===== config.mk =====
export PLATFORM = ihp-sg13g2
export DESIGN_NAME = bus_grant_arbiter
export DESIGN_NICKNAME = d
export VERILOG_FILES = /design/src/rtl/bus_grant_arbiter.sv
export SDC_FILE = /design/constraint.sdc
export NUM_CORES = 1
export LEC_CHECK = 0
export BUFFER_PORTS_ARGS = -buffer_cell sg13g2_buf_2
export CAP_MARGIN = 20
export CORE_MARGIN = 35
export CORE_UTILIZATION = 40
export CTS_BUF_LIST = sg13g2_buf_2 sg13g2_buf_4 sg13g2_buf_8
export DETAILED_ROUTE_END_ITERATION = 16
export PLACE_DENSITY_LB_ADDON = 0.3
export SLEW_MARGIN = 20
export SYNTH_ARGS = -nofsm -noshare
export SYNTH_HDL_FRONTEND = slang
export SYNTH_SLANG_ARGS = --single-unit

===== constraint.sdc =====
create_clock -name clock_i -period 3.3 [get_ports clock_i]
set_clock_uncertainty 0.15 [all_clocks]
set_input_delay 0.825 -clock clock_i [delete_from_list [all_inputs] [get_ports clock_i]]
set_output_delay 0.825 -clock clock_i [all_outputs]
set_load 0.1 [all_outputs]

===== src/rtl/bus_grant_arbiter.sv =====
// bus_grant_arbiter
//   Round-robin arbiter for the shared 32-bit internal bus. One of 32 drivers
//   is granted at a time. The grant is registered and one-hot, and a matching
//   5-bit select code is provided. There is always one idle cycle (grant = 0)
//   between two grants.
//
// Optional build macro:
//   BUS_ARB_HOLD_LIMIT_EN - when defined, the owner is forced off the bus after
//                           MAX_HOLD consecutive grant cycles.
//
// Ports:
//   clock_i       system clock, rising edge
//   clear_i       synchronous active-high reset
//   arb_en_i      permits new grants; does not affect an existing grant
//   req_i[31:0]   per-driver bus request
//   grant_o[31:0] registered one-hot grant, zero when idle
//   grant_code_o  binary index of the granted driver, zero when idle
//   busy_o        high while a grant is active
//
// state | meaning
// ------+-----------------------------------------------
// IDLE  | no grant; arbitrate when arb_en_i and any req
// OWN   | one driver holds the bus until it releases
module bus_grant_arbiter #(
  parameter int MAX_HOLD = 16,
  parameter int HOLD_W   = 8
) (
  input  logic        clock_i,
  input  logic        clear_i,
  input  logic        arb_en_i,
  input  logic [31:0] req_i,
  output logic [31:0] grant_o,
  output logic [4:0]  grant_code_o,
  output logic        busy_o
);

  localparam logic ST_IDLE = 1'b0;
  localparam logic ST_OWN  = 1'b1;

  if (MAX_HOLD < 1 || MAX_HOLD > 255 || (64'd1 << HOLD_W) <= 64'(MAX_HOLD)) begin : g_bad_param
    $error("bus_grant_arbiter: MAX_HOLD/HOLD_W out of range");
  end

  logic        state_q, state_d;
  logic [31:0] grant_q, grant_d;
  logic [4:0]  code_q, code_d;
  logic [4:0]  rr_ptr_q, rr_ptr_d;

  logic        win_found;
  logic [4:0]  win_idx;
  logic [4:0]  cand;
  logic        release_own;

`ifdef BUS_ARB_HOLD_LIMIT_EN
  logic [HOLD_W-1:0] hold_cnt_q, hold_cnt_d;
  logic              hold_done;
  assign hold_done   = (hold_cnt_q == HOLD_W'(MAX_HOLD - 1));
  assign release_own = ~req_i[code_q] | hold_done;
`else
  assign release_own = ~req_i[code_q];
`endif

  // Search from rr_ptr upward with wrap; scanning the offsets downward lets
  // the smallest offset overwrite the others and win.
  always_comb begin
    win_found = 1'b0;
    win_idx   = '0;
    cand      = '0;
    for (int i = 31; i >= 0; i--) begin
      cand = rr_ptr_q + 5'(i);
      if (req_i[cand]) begin
        win_found = 1'b1;
        win_idx   = cand;
      end
    end
  end

  always_comb begin
    state_d  = state_q;
    grant_d  = grant_q;
    code_d   = code_q;
    rr_ptr_d = rr_ptr_q;
`ifdef BUS_ARB_HOLD_LIMIT_EN
    hold_cnt_d = hold_cnt_q;
`endif
    if (state_q == ST_IDLE) begin
      if (arb_en_i && win_found) begin
        state_d = ST_OWN;
        grant_d = 32'd1 << win_idx;
        code_d  = win_idx;
`ifdef BUS_ARB_HOLD_LIMIT_EN
        hold_cnt_d = '0;
`endif
      end
    end else begin
      if (release_own) begin
        // Returning to IDLE for a cycle guarantees the bus turnaround.
        state_d  = ST_IDLE;
        grant_d  = '0;
        code_d   = '0;
        rr_ptr_d = code_q + 5'd1;
      end
`ifdef BUS_ARB_HOLD_LIMIT_EN
      else if (hold_cnt_q != '1) begin
        hold_cnt_d = hold_cnt_q + 1'b1;
      end
`endif
    end
  end

  always_ff @(posedge clock_i) begin
    if (clear_i) begin
      state_q  <= ST_IDLE;
      grant_q  <= '0;
      code_q   <= '0;
      rr_ptr_q <= '0;
`ifdef BUS_ARB_HOLD_LIMIT_EN
      hold_cnt_q <= '0;
`endif
    end else begin
      state_q  <= state_d;
      grant_q  <= grant_d;
      code_q   <= code_d;
      rr_ptr_q <= rr_ptr_d;
`ifdef BUS_ARB_HOLD_LIMIT_EN
      hold_cnt_q <= hold_cnt_d;
`endif
    end
  end

  assign grant_o      = grant_q;
  assign grant_code_o = code_q;
  assign busy_o       = (state_q == ST_OWN);

endmodule


* Word-level counts from Yosys, hierarchy flattened
Cells that the tools add are included.
Storage, ports and cells: register bits after elaboration 43, bits of input ports 35, output and inout port bits 38, word-level logic and storage cells 215
Cells by class: add/subtract/negate cells 32, $lt $le $gt $ge 33, eq/ne operators 1, shifts and indexed selects 1, muxes and demuxes 139, bitwise gates (word level) 1, reductions and logical operators 4
Operators by type and width (number):
- $lt 5x6->1 const B | 33
- $mux 5 | 35
- $bmux 1 s5 | 33
- $mux 32 | 3
- $add 5x5->5 const B | 16
- $mux 1 | 68
- $add 5x4->5 const B | 8
- $shl 1x5->32 const A | 1
- $add 5x3->5 const B | 4
- $add 5x1->5 const B | 2
- $add 5x2->5 const B | 2
- $reduce_and 2->1 | 2
- $ne 2x2->1 const B | 1
- $reduce_bool 2->1 | 1
- $logic_and 1x1->1 | 1
- $not 1->1 | 1

* Logic depth before layout (Yosys ltp)
Gate-level depths: netlist of run 1.
word-level depth 38, mapped depth 21, gate-level depth less buffers 12

* Worst setup path before layout of run 1
OpenSTA, ideal clock, no wires.
path kind input -> register, from in req_i[16], to reg grant_q[23], in the netlist grant_o[23], setup time 119 ps, arrival time 2713 ps, required time 3031 ps, slack 318 ps, stages on the path 16, path buffers 5, path through buf_1 > mux4_1 > buf_2 > mux2_1 > mux4_1 > buf_8 > o21ai_1 > a21oi_1 > or4_1 > nor4_2 > nand4_1 > and2_1 > buf_2 > and3_1 > buf_2 > a21o_1
Between the ends: longest elaborated chain between the ends 37, elaborated cells between the ends (all ways) 137, classes of those cells 1 x eq/ne; 1 x shift; 132 x mux; 3 x reduce/logical
RTL lines:
- from (decl) | RTL line 31 | input logic [31:0] req_i,
- $bmux 1 s5 | RTL line 71 | if (req_i[cand]) begin
- $mux 1 (not written as such) | RTL line 71
- $mux 5 or $mux 1 (tied branches) (32 in a row) | RTL line 71
- $shl 1x5->32 or $logic_and 1x1->1 (tied branches) | RTL line 89, 87
- $mux 32 or $reduce_bool 2->1 (tied branches)
- $mux 32 or $reduce_and 2->1 (tied branches)
- to (signal assigned) | RTL line 122 | grant_q <= grant_d;
- to (decl) | RTL line 45 | logic [31:0] grant_q, grant_d;
Several ways; a longest one is shown, not always the timed one. The select of a mux whose other input is x is not followed. A chain may end at the register's enable or synchronous reset.

* Final worst setup path of run 1
from in req_i[23], to reg grant_q[1], in the netlist grant_o[1]
The elaborated chain is that of the path after synthesis.

==> flow_metrics.env, run 1 <==
export IMPL_grt_total_usage_pct=8.90
export IMPL_tightest_slew_ns=0.422
export IMPL_hp_class="flip-flop to flip-flop"
export IMPL_drive_above_1_share_pct=15.3
export IMPL_clkSinkCount=43
export IMPL_worstPathMaxFanout=8
export IMPL_metal3_length_mm=26.5
export IMPL_pin_count=73
export IMPL_finalInstanceArea_um2=21200
export IMPL_antenna_found_initial=0
export IMPL_insertion_delay_ns=0.17
export IMPL_critPathKind="input port to flip-flop"
export IMPL_gp_congestion=0.620
export IMPL_placed_cells=1554
export IMPL_port_buffers=72
export IMPL_grt_max_degree=9
export IMPL_drtIter0Drc=803
export IMPL_drv_slew=0
export IMPL_root_buffer="buf_8"
export IMPL_synth_seq_cells=43
export IMPL_synth_area_um2=18700
export IMPL_crit_path_start_kind="input port"
export IMPL_p_leak_nw=1650
export IMPL_drtPass1Iterations=5
export IMPL_finalSetupTns_ns=0
export IMPL_start_util_pct=40.9
export IMPL_wl_mm=56.9
export IMPL_p_per_area_nw_per_um2=133
export IMPL_hold_violations=0
export IMPL_post_route_period_util_pct=98.0
export IMPL_core_um2=45700
export IMPL_peakVddDrop_v=0.00231
export IMPL_clk_pin_slew_worst_paths_ns=0.03
export IMPL_drc=0
export IMPL_status="finished clean"
export IMPL_ys_types=43
export IMPL_vias=11300
export IMPL_grt_pass1_vias=11000
export IMPL_metal4_length_mm=4.46
export IMPL_min_period_ns=3.24
export IMPL_rows=56
export IMPL_syn_inst=1236
export IMPL_required_ns=3.19
export IMPL_arrival_ns=3.13
export IMPL_ant_nets=0
export IMPL_avgSynthCellArea_um2=15.1
export IMPL_post_place_ws_ns=-0.165
export IMPL_placed_area_um2=20700
export IMPL_grt_pass1_wl_mm=83.5
export IMPL_drv_fanout=0
export IMPL_cts_path_max_buffers=2
export IMPL_die_h_um=286
export IMPL_areaGrowthSynthToFinish_pct=13.1
export IMPL_fin_ws_ns=0.0647
export IMPL_cts_buffers=9
export IMPL_final_net_count=1618
export IMPL_ys_warnings_count=1
export IMPL_hold_slack_ns=0.129
export IMPL_clock_fmax_ghz=0.309
export IMPL_cap_violations=0
export IMPL_metal2Wirelength_mm=25.8
export IMPL_critPathCaptureType="flip-flop"
export IMPL_die_width_um=286
export IMPL_fillers=2805
export IMPL_wire_per_inst_um=35.9
export IMPL_post_drt_via_cell_ratio=7.14
export IMPL_total_power_mw=2.82
export IMPL_dieArea_um2=82000
export IMPL_overflow=0
export IMPL_htree_num_levels=3
export IMPL_ys_flop_type="dfrbpq_1"
export IMPL_cts_tree="done"
export IMPL_place_detailed_hpwl_mm=48.7
export IMPL_rsz0062_at_grt="true"
export IMPL_setup_violations=0
export IMPL_post_route_util_pct=46.3
export IMPL_final_cells=1586
export IMPL_synth_seq_area_share_pct=11.3
export IMPL_max_slew_margin_pct=83.2
export IMPL_taps=0
export IMPL_diodes=0
export IMPL_cts_hold_buf=0
state kept, by name, indices dropped and copies added (netlist names):
| name | count |
|---|---|
| grant_code_o | 5 |
| grant_o | 32 |
| busy_o | 1 |
| rr_ptr_q | 5 |
cells in the mapped netlist, types with 5 or more instances:
cell / number / area (µm²)
nand2_1: 95 / 689
xnor2_1: 32 / 464
or3_1: 6 / 76.2
and4_1: 6 / 87.1
a21oi_1: 65 / 590
a21o_1: 24 / 305
buf_2: 94 / 853
mux4_1: 128 / 4880
o21ai_1: 94 / 853
a22oi_1: 36 / 391
buf_8: 36 / 849
and3_1: 13 / 165
a21oi_2: 6 / 87.1
buf_4: 40 / 581
nor3_1: 25 / 227
or4_1: 7 / 102
nand3_1: 41 / 372
dfrbpq_1: 43 / 2110
nor2b_1: 20 / 181
nand2b_1: 31 / 281
buf_1: 45 / 327
a221oi_1: 22 / 319
and2_1: 44 / 399
or2_1: 15 / 136
mux2_1: 95 / 1720
nand3b_1: 5 / 63.5
nand4_1: 19 / 207
nor2_1: 70 / 508
inv_1: 30 / 163
nor2_2: 8 / 87.1
nor4_1: 10 / 109
cells in the final DEF (no fill, tap or decap), types with 7 or more instances in the layout:
cell type and count:
a21o_1 23, a22oi_1 36, nor3_1 25, buf_4 29
nand2_1 94, mux4_1 128, a21oi_1 61, and3_1 12
nor2_1 70, buf_1 328, nor2_2 8, nor2b_1 20
buf_8 39, tiehi 43, nand2b_1 30, o21ai_1 94
dfrbpq_1 43, or2_1 15, nor4_1 9, a221oi_1 22
and2_1 43, or4_1 7, buf_2 126, nand4_1 19
xnor2_1 32, a21oi_2 10, inv_1 35, nand3_1 41
mux2_1 92
layout make-up:
| cell class | instances | area (µm²) | share of cell area, % |
|---|---|---|---|
| multi-input combinational | 938 | 13700 | 64.5 |
| tie | 43 | 312 | 1.47 |
| timing repair buffer | 513 | 4650 | 22.0 |
| clock buffer | 9 | 212 | 1.00 |
| inverter | 35 | 203 | 0.960 |
| clock inverter | 5 | 27.2 | 0.129 |
| sequential | 43 | 2110 | 9.95 |
power by group:
part	switching [mW]	total (mW)	internal [mW]
combinational	0.945	1.74	0.792
sequential	0.0148	0.742	0.727
clock	0.139	0.346	0.205
total	1.10	2.82	1.72
critical path, cell delays in order:
cell and delay (ns):
buf_2 0.07, buf_2 0.10, buf_1 0.08, mux4_1 0.21, mux4_1 0.27, mux2_1 0.22
buf_2 0.12, buf_4 0.10, buf_1 0.08, nand2_1 0.04, nand3_1 0.07, a221oi_1 0.11
o21ai_1 0.13, a221oi_1 0.25, buf_2 0.17, nand2_1 0.08, buf_8 0.10, o21ai_1 0.09
worst paths after layout:
check / to / start / slack, ns / depth (start not counted)
max: grant_o[1] / req_i[23] / 0.06 / 18
min: grant_o[26] / grant_o[26] / 0.13 / 2
max reg2reg: grant_o[1] / rr_ptr_q[0] / 0.12 / 16
min reg2reg: grant_o[26] / grant_o[26] / 0.13 / 2
cells by family (layout without fill, tap and decap cells):
kind of cell	after synthesis	count (layout)	synth area share, %
flops	43	43	11.3
simple gates	431	431	21.0
buf+inv	254	562	16.0
mux	224	224	35.4
other cells	1	43	0.0388
xor+xnor	36	36	2.79
compound gates	247	247	13.6
per-layer routing:
layer | GRT usage [%] | share of wire, %
Metal4 | 0.328 | 7.8
Metal5 | 0 | 0.30
Metal2 | 21.0 | 45
Metal3 | 14.9 | 47
repair_timing:
action / in CTS / in global routing
setup buffers: 0 / 18
resized for setup: 0 / 23
endpoints found under the setup margin: 0 / 37
Note: power is estimated with default switching activity, not from simulation.
==> run 2: changes to the inputs <==
--- a/config.mk
+++ b/config.mk
@@ -5,6 +5,7 @@
 export SDC_FILE = /design/constraint.sdc
 export NUM_CORES = 1
 export LEC_CHECK = 0
+export ABC_AREA = 1
 export BUFFER_PORTS_ARGS = -buffer_cell sg13g2_buf_2
 export CAP_MARGIN = 20
 export CORE_MARGIN = 35
==> run 2 against run 1 <==
  * The run now ends with negative setup slack unresolved
  * Fmax down 17%
  * Synthesized cell count shrank 5.7%
  * Critical path depth up 15
  * Core utilization is 13 points higher
  * Die area decreased by 26%
  * Clock-buffer cell count stayed put
  * Setup slack got worse by 0.65 ns
  * Final cell count increased by 12%
  * Largest cell class unchanged
==> flow_metrics.env, run 2 <==
export IMPL_ant_nets=0
export IMPL_critPathCaptureType="flip-flop"
export IMPL_cap_violations=0
export IMPL_yosys_area_top_type="dfrbpq_1"
export IMPL_violations="negative setup slack"
export IMPL_synth_seq_cells=43
export IMPL_antenna_found_initial=0
export IMPL_ys_types=36
export IMPL_setup_violations=38
export IMPL_critPathKind="input port to flip-flop"
export IMPL_drv_slew=0
export IMPL_cts_path_max_buffers=2
export IMPL_final_common_cell="buf_1"
export IMPL_start_util_pct=41.5
export IMPL_grt_max_degree=9
export IMPL_metal3_length_mm=16.7
export IMPL_diodes=0
export IMPL_htree_num_levels=3
export IMPL_taps=0
export IMPL_final_net_count=1815
export IMPL_insertion_delay_ns=0.17
export IMPL_place_detailed_hpwl_mm=31.9
export IMPL_placed_cells=1649
export IMPL_die_h_um=246
export IMPL_synth_area_um2=12400
export IMPL_cts_tree="done"
export IMPL_clk_pin_slew_worst_paths_ns=0.03
export IMPL_metal4_length_mm=3.21
export IMPL_gp_congestion=0.544
export IMPL_final_cells=1783
export IMPL_fillers=1787
export IMPL_areaGrowthSynthToFinish_pct=43.7
export IMPL_post_drt_via_cell_ratio=5.53
export IMPL_cp_slowest_cell="nand4_1"
export IMPL_ys_top_cells_by_area="dfrbpq_1 (17%), nand2_1 (16%), nand3_1 (12%)"
export IMPL_hold_violations=0
export IMPL_cts_buffers=9
export IMPL_ys_warnings_count=1
export IMPL_cts_hold_buf=0
export IMPL_wire_per_inst_um=22.1
export IMPL_status="finished, violations left"
export IMPL_grt_total_usage_pct=8.24
export IMPL_die_width_um=246
export IMPL_layout_common_cells="buf_1 (476), nand2_1 (188), nand2_2 (182), nand3_1 (168), a21oi_1 (119)"
export IMPL_grt_pass1_wl_mm=60.0
export IMPL_worstPathMaxFanout=4
export IMPL_port_buffers=72
export IMPL_wl_mm=39.4
export IMPL_post_route_util_pct=59.7
export IMPL_hp_class="flip-flop to flip-flop"
export IMPL_path_buf_inv=20
export IMPL_crit_top_cell="buf_1"
export IMPL_vias=9860
export IMPL_required_ns=3.20
export IMPL_drive_above_1_share_pct=26.5
export IMPL_avgSynthCellArea_um2=10.6
export IMPL_min_period_ns=3.89
export IMPL_hold_slack_ns=0.154
export IMPL_synth_seq_area_share_pct=17.0
export IMPL_pin_count=73
export IMPL_synth_common_cells="nand2_1 (271), nand3_1 (168), a21oi_1 (138)"
export IMPL_drv_fanout=0
export IMPL_core_um2=29900
export IMPL_clock_fmax_ghz=0.257
export IMPL_dieArea_um2=60600
export IMPL_crit_family="buffers and inverters"
export IMPL_drtIter0Drc=676
export IMPL_drc=0
export IMPL_fin_ws_ns=-0.586
export IMPL_metal2Wirelength_mm=19.6
export IMPL_final_seq_area_um2=2110
export IMPL_clkSinkCount=43
export IMPL_critPathMaxStageDelay_ns=0.21
export IMPL_arrival_ns=3.79
export IMPL_largest_register_ffs=32
export IMPL_multiInputGateArea_um2=9100
export IMPL_ys_flop_type="dfrbpq_1"
export IMPL_max_slew_margin_pct=84.9
export IMPL_yosysMostFrequentCell="nand2_1"
export IMPL_crit_path_start_kind="input port"
export IMPL_rows=45
export IMPL_drtPass1Iterations=5
export IMPL_overflow=0
export IMPL_post_route_period_util_pct=118
export IMPL_root_buffer="buf_8"
export IMPL_syn_inst=1166
export IMPL_tightest_slew_ns=0.379
export IMPL_synth_top_area_share_pct=17.0
export IMPL_rsz0062_at_grt="true"
export IMPL_grt_pass1_vias=9161
-- run 2: cell types whose count changed after synthesis, moves of 34 or more --
cell	previous run	this run
nand2_2	4	99
mux2_1	95	2
nand2_1	95	271
nand3_1	41	168
buf_1	45	10
buf_2	94	5
and2_1	44	10
mux4_1	128	0
a21oi_1	65	138
inv_1	30	69
o21ai_1	94	49
-- run 2: routing by layer --
metal	up-vias	track usage (%)	part of all wire, %
Metal2	4364	20.7	50
Metal3	475	12.8	42
Metal1	5019	-	-
Metal5	-	0	0.0076
Metal4	2	0.308	8.1
-- run 2: through the flow --
step,setup slack [ns],instance area [µm²],TNS (ns)
3_5_place_dp,-0.706,15900,-23.42
4_1_cts,-0.432,17400,-14.00
3_3_place_gp,-0.676,15900,-22.12
6_report,-0.586,17800,-20.95
2_1_floorplan,-0.167,12800,-4.76
5_1_grt,-0.794,17800,-27.23
-- run 2: cell type report --
cell class | instances | share of cell area (%)
Clock buffer | 9 | 1.19
Timing Repair Buffer | 618 | 30.2
Multi-Input combinational cell | 964 | 51.0
Inverter | 101 | 3.87
Tie cell | 43 | 1.75
Clock inverter | 5 | 0.153
Sequential cell | 43 | 11.8
-- run 2: cell families after synthesis --
family                 synth area share (%)
AND/OR/NAND/NOR                        49.8
AO/OA/AOI/OAI                          17.4
buffers and inverters                  13.4
flip-flops                             17.0
XOR/XNOR                               2.11
multiplexers                          0.292
other                                0.0585
-- run 2: worst reg2reg max path: cells and delay by family, from the launching register on --
kind	cells	stage delay (ns)
buffers and inverters	5	0.57
flip-flops	1	0.24
AND/OR/NAND/NOR	43	2.34
AO/OA/AOI/OAI	2	0.20
-- run 2: repair_timing --
action / 4_1_cts / 5_1_grt
resized for setup: 101 / 49
pin swaps: 94 / 77
setup buffers: 94 / 30
setup endpoints to repair: 37 / 38
-- run 2: path summary, 6_finish.rpt --
path,start,end,slack [ns],cells past startpoint
worst max-delay path,req_i[15],grant_code_o[4],-0.59,33
worst min register to register,grant_o[20],grant_o[20],0.15,2
worst min-delay path,grant_o[20],grant_o[20],0.15,2
worst max register to register,rr_ptr_q[0],grant_o[31],-0.36,50
Power of run 2 is left out: the tool's default activity adds up to more than one toggle a clock period on the data nets, which glitch-free logic cannot reach.
==> run 3: changes to the inputs <==
==> constraint.sdc (replaced) <==
create_clock -name clock_i -period 3.3 [get_ports clock_i]
set_clock_uncertainty 0.15 [all_clocks]
set_input_delay 0.825 -clock clock_i [delete_from_list [all_inputs] [get_ports clock_i]]
set_output_delay 0.825 -clock clock_i [all_outputs]
set_load 0.05 [all_outputs]
==> run 3 against run 2 <==
  * The flow still finishes with violations (negative setup slack)
  * Flip-flop and latch count stayed put
  * Design area hardly changed
  * First-iteration DRC count increased by 5.6%
  * Critical endpoint is now grant_o[16]
  * Clock-buffer cell count unchanged
  * Via count is 2.0% lower
  * Wire length up 0.42%
  * Non-clock buffer count down 28
  * Highest routed layer unchanged
  * Die area unchanged
  * Register-to-register slack got worse by 0.05 ns
  * Sequential share of layout area about the same
  * Global-route usage shrank 0.056 points
  * Critical path depth increased by 12
==> flow_metrics.env, run 3 (synthesized netlist as in run 2, its figures left out) <==
export IMPL_taps=0
export IMPL_rsz0062_at_grt="true"
export IMPL_rows=45
export IMPL_critPathKind="input port to flip-flop"
export IMPL_cp_slowest_cell="nand3_1"
export IMPL_critPathCaptureType="flip-flop"
export IMPL_start_util_pct=41.5
export IMPL_tightest_slew_ns=0.382
export IMPL_hp_class="flip-flop to flip-flop"
export IMPL_drv_fanout=0
export IMPL_drtIter0Drc=714
export IMPL_reg2reg_from="rr_ptr_q[0]"
export IMPL_drc=0
export IMPL_diodes=0
export IMPL_die_h_um=246
export IMPL_reg2reg_to="grant_o[16]"
export IMPL_grt_pass1_vias=9076
export IMPL_gp_congestion=0.542
export IMPL_post_place_ws_ns=-0.704
export IMPL_layout_common_cells="buf_1 (438), nand2_2 (186), nand2_1 (184), nand3_1 (168), a21oi_1 (118)"
export IMPL_final_net_count=1787
export IMPL_fin_ws_ns=-0.664
export IMPL_areaGrowthSynthToFinish_pct=43.8
export IMPL_port_buffers=72
export IMPL_grt_max_degree=9
export IMPL_crit_end="grant_o[16]"
export IMPL_cts_tree="done"
export IMPL_grt_pass1_wl_mm=59.4
export IMPL_insertion_delay_ns=0.17
export IMPL_required_ns=3.20
export IMPL_rrSetupSlack_ns=-0.41
export IMPL_core_um2=29900
export IMPL_overflow=0
export IMPL_crit_start="req_i[3]"
export IMPL_max_slew_margin_pct=84.8
export IMPL_clock_fmax_ghz=0.252
export IMPL_clk_pin_slew_worst_paths_ns=0.03
export IMPL_place_detailed_hpwl_mm=32.0
export IMPL_die_width_um=246
export IMPL_dieArea_um2=60600
export IMPL_antenna_found_initial=0
export IMPL_drive_above_1_share_pct=28.5
export IMPL_crit_path_start_kind="input port"
export IMPL_violations="negative setup slack"
export IMPL_drtPass1Iterations=5
export IMPL_cap_violations=0
export IMPL_post_route_period_util_pct=120
export IMPL_cts_buffers=9
export IMPL_crit_top_cell="nand2_2"
export IMPL_vias=9660
export IMPL_ant_nets=0
export IMPL_arrival_ns=3.86
export IMPL_hold_violations=0
export IMPL_setup_violations=37
export IMPL_status="finished, violations left"
export IMPL_root_buffer="buf_8"
export IMPL_largest_register_ffs=32
export IMPL_grt_total_usage_pct=8.19
export IMPL_wire_per_inst_um=22.6
export IMPL_final_common_cell="buf_1"
export IMPL_min_period_ns=3.96
export IMPL_clkSinkCount=43
export IMPL_pin_count=73
export IMPL_cts_path_max_buffers=2
export IMPL_htree_num_levels=3
export IMPL_wl_mm=39.6
export IMPL_worstPathMaxFanout=4
export IMPL_reg2reg_depth=47
export IMPL_critPathMaxStageDelay_ns=0.14
export IMPL_hp_start="grant_o[17]"
export IMPL_post_drt_via_cell_ratio=5.50
export IMPL_drv_slew=0
export IMPL_cts_hold_buf=0
[run 3: final cells by class]
type | count | area (µm²)
tie | 43 | 312
clock buffer | 9 | 212
timing repair buffer | 590 | 5320
inverter | 101 | 700
clock inverter | 5 | 27.2
fill | 1780 | 12000
multi-input combinational | 964 | 9170
sequential | 43 | 2110
[run 3: timing repair]
| item | CTS | global route |
|---|---|---|
| pin swaps | 75 | 93 |
| gates resized for setup | 84 | 96 |
| setup buffers | 82 | 35 |
| endpoints found under the setup margin | 37 | 38 |
[run 3: routing by layer]
layer / part of all wire [%] / wire, µm / GRT usage, % / vias to the layer above
Metal1: - / - / - / 4975
Metal2: 51 / 20300 / 20.2 / 4298
Metal3: 43 / 16900 / 12.9 / 384
Metal4: 6.1 / 2430 / 0.385 / 3
Metal5: 0.10 / 41 / 0 / -
[run 3: worst min path at each step]
stage	slack, ns	to	depth (start not counted)
finish	0.15	grant_o[17]	2
global placement	0.14	grant_o[11]	2
global route	0.16	grant_o[20]	2
detailed placement	0.15	grant_o[7]	2
CTS	0.15	grant_o[27]	2
floorplan	0.27	grant_o[15]	2
[run 3: worst max-delay path, delay by kind of cell]
family,cells,cell delay [ns]
and+or+nand+nor,34,2.08
buffers and inverters,7,0.54
AOI/OAI and AO/OA,4,0.37
[run 3: stage by stage]
stage / util (%) / cell area [µm²] / TNS, ns / hold WS (ns) / cells
after floorplan: - / 12800 / -4.82 / 0.275 / 1208
after CTS: 57.6 / 17200 / -13.97 / 0.152 / 1735
after global routing: 59.7 / 17800 / -29.08 / 0.163 / 1755
after detailed placement: 53.2 / 15900 / -24.36 / 0.145 / 1642
final: 59.7 / 17800 / -21.39 / 0.155 / 1755
after global placement: 53.2 / 15900 / -21.94 / 0.141 / 1642
Power of run 3 is left out for the same reason.
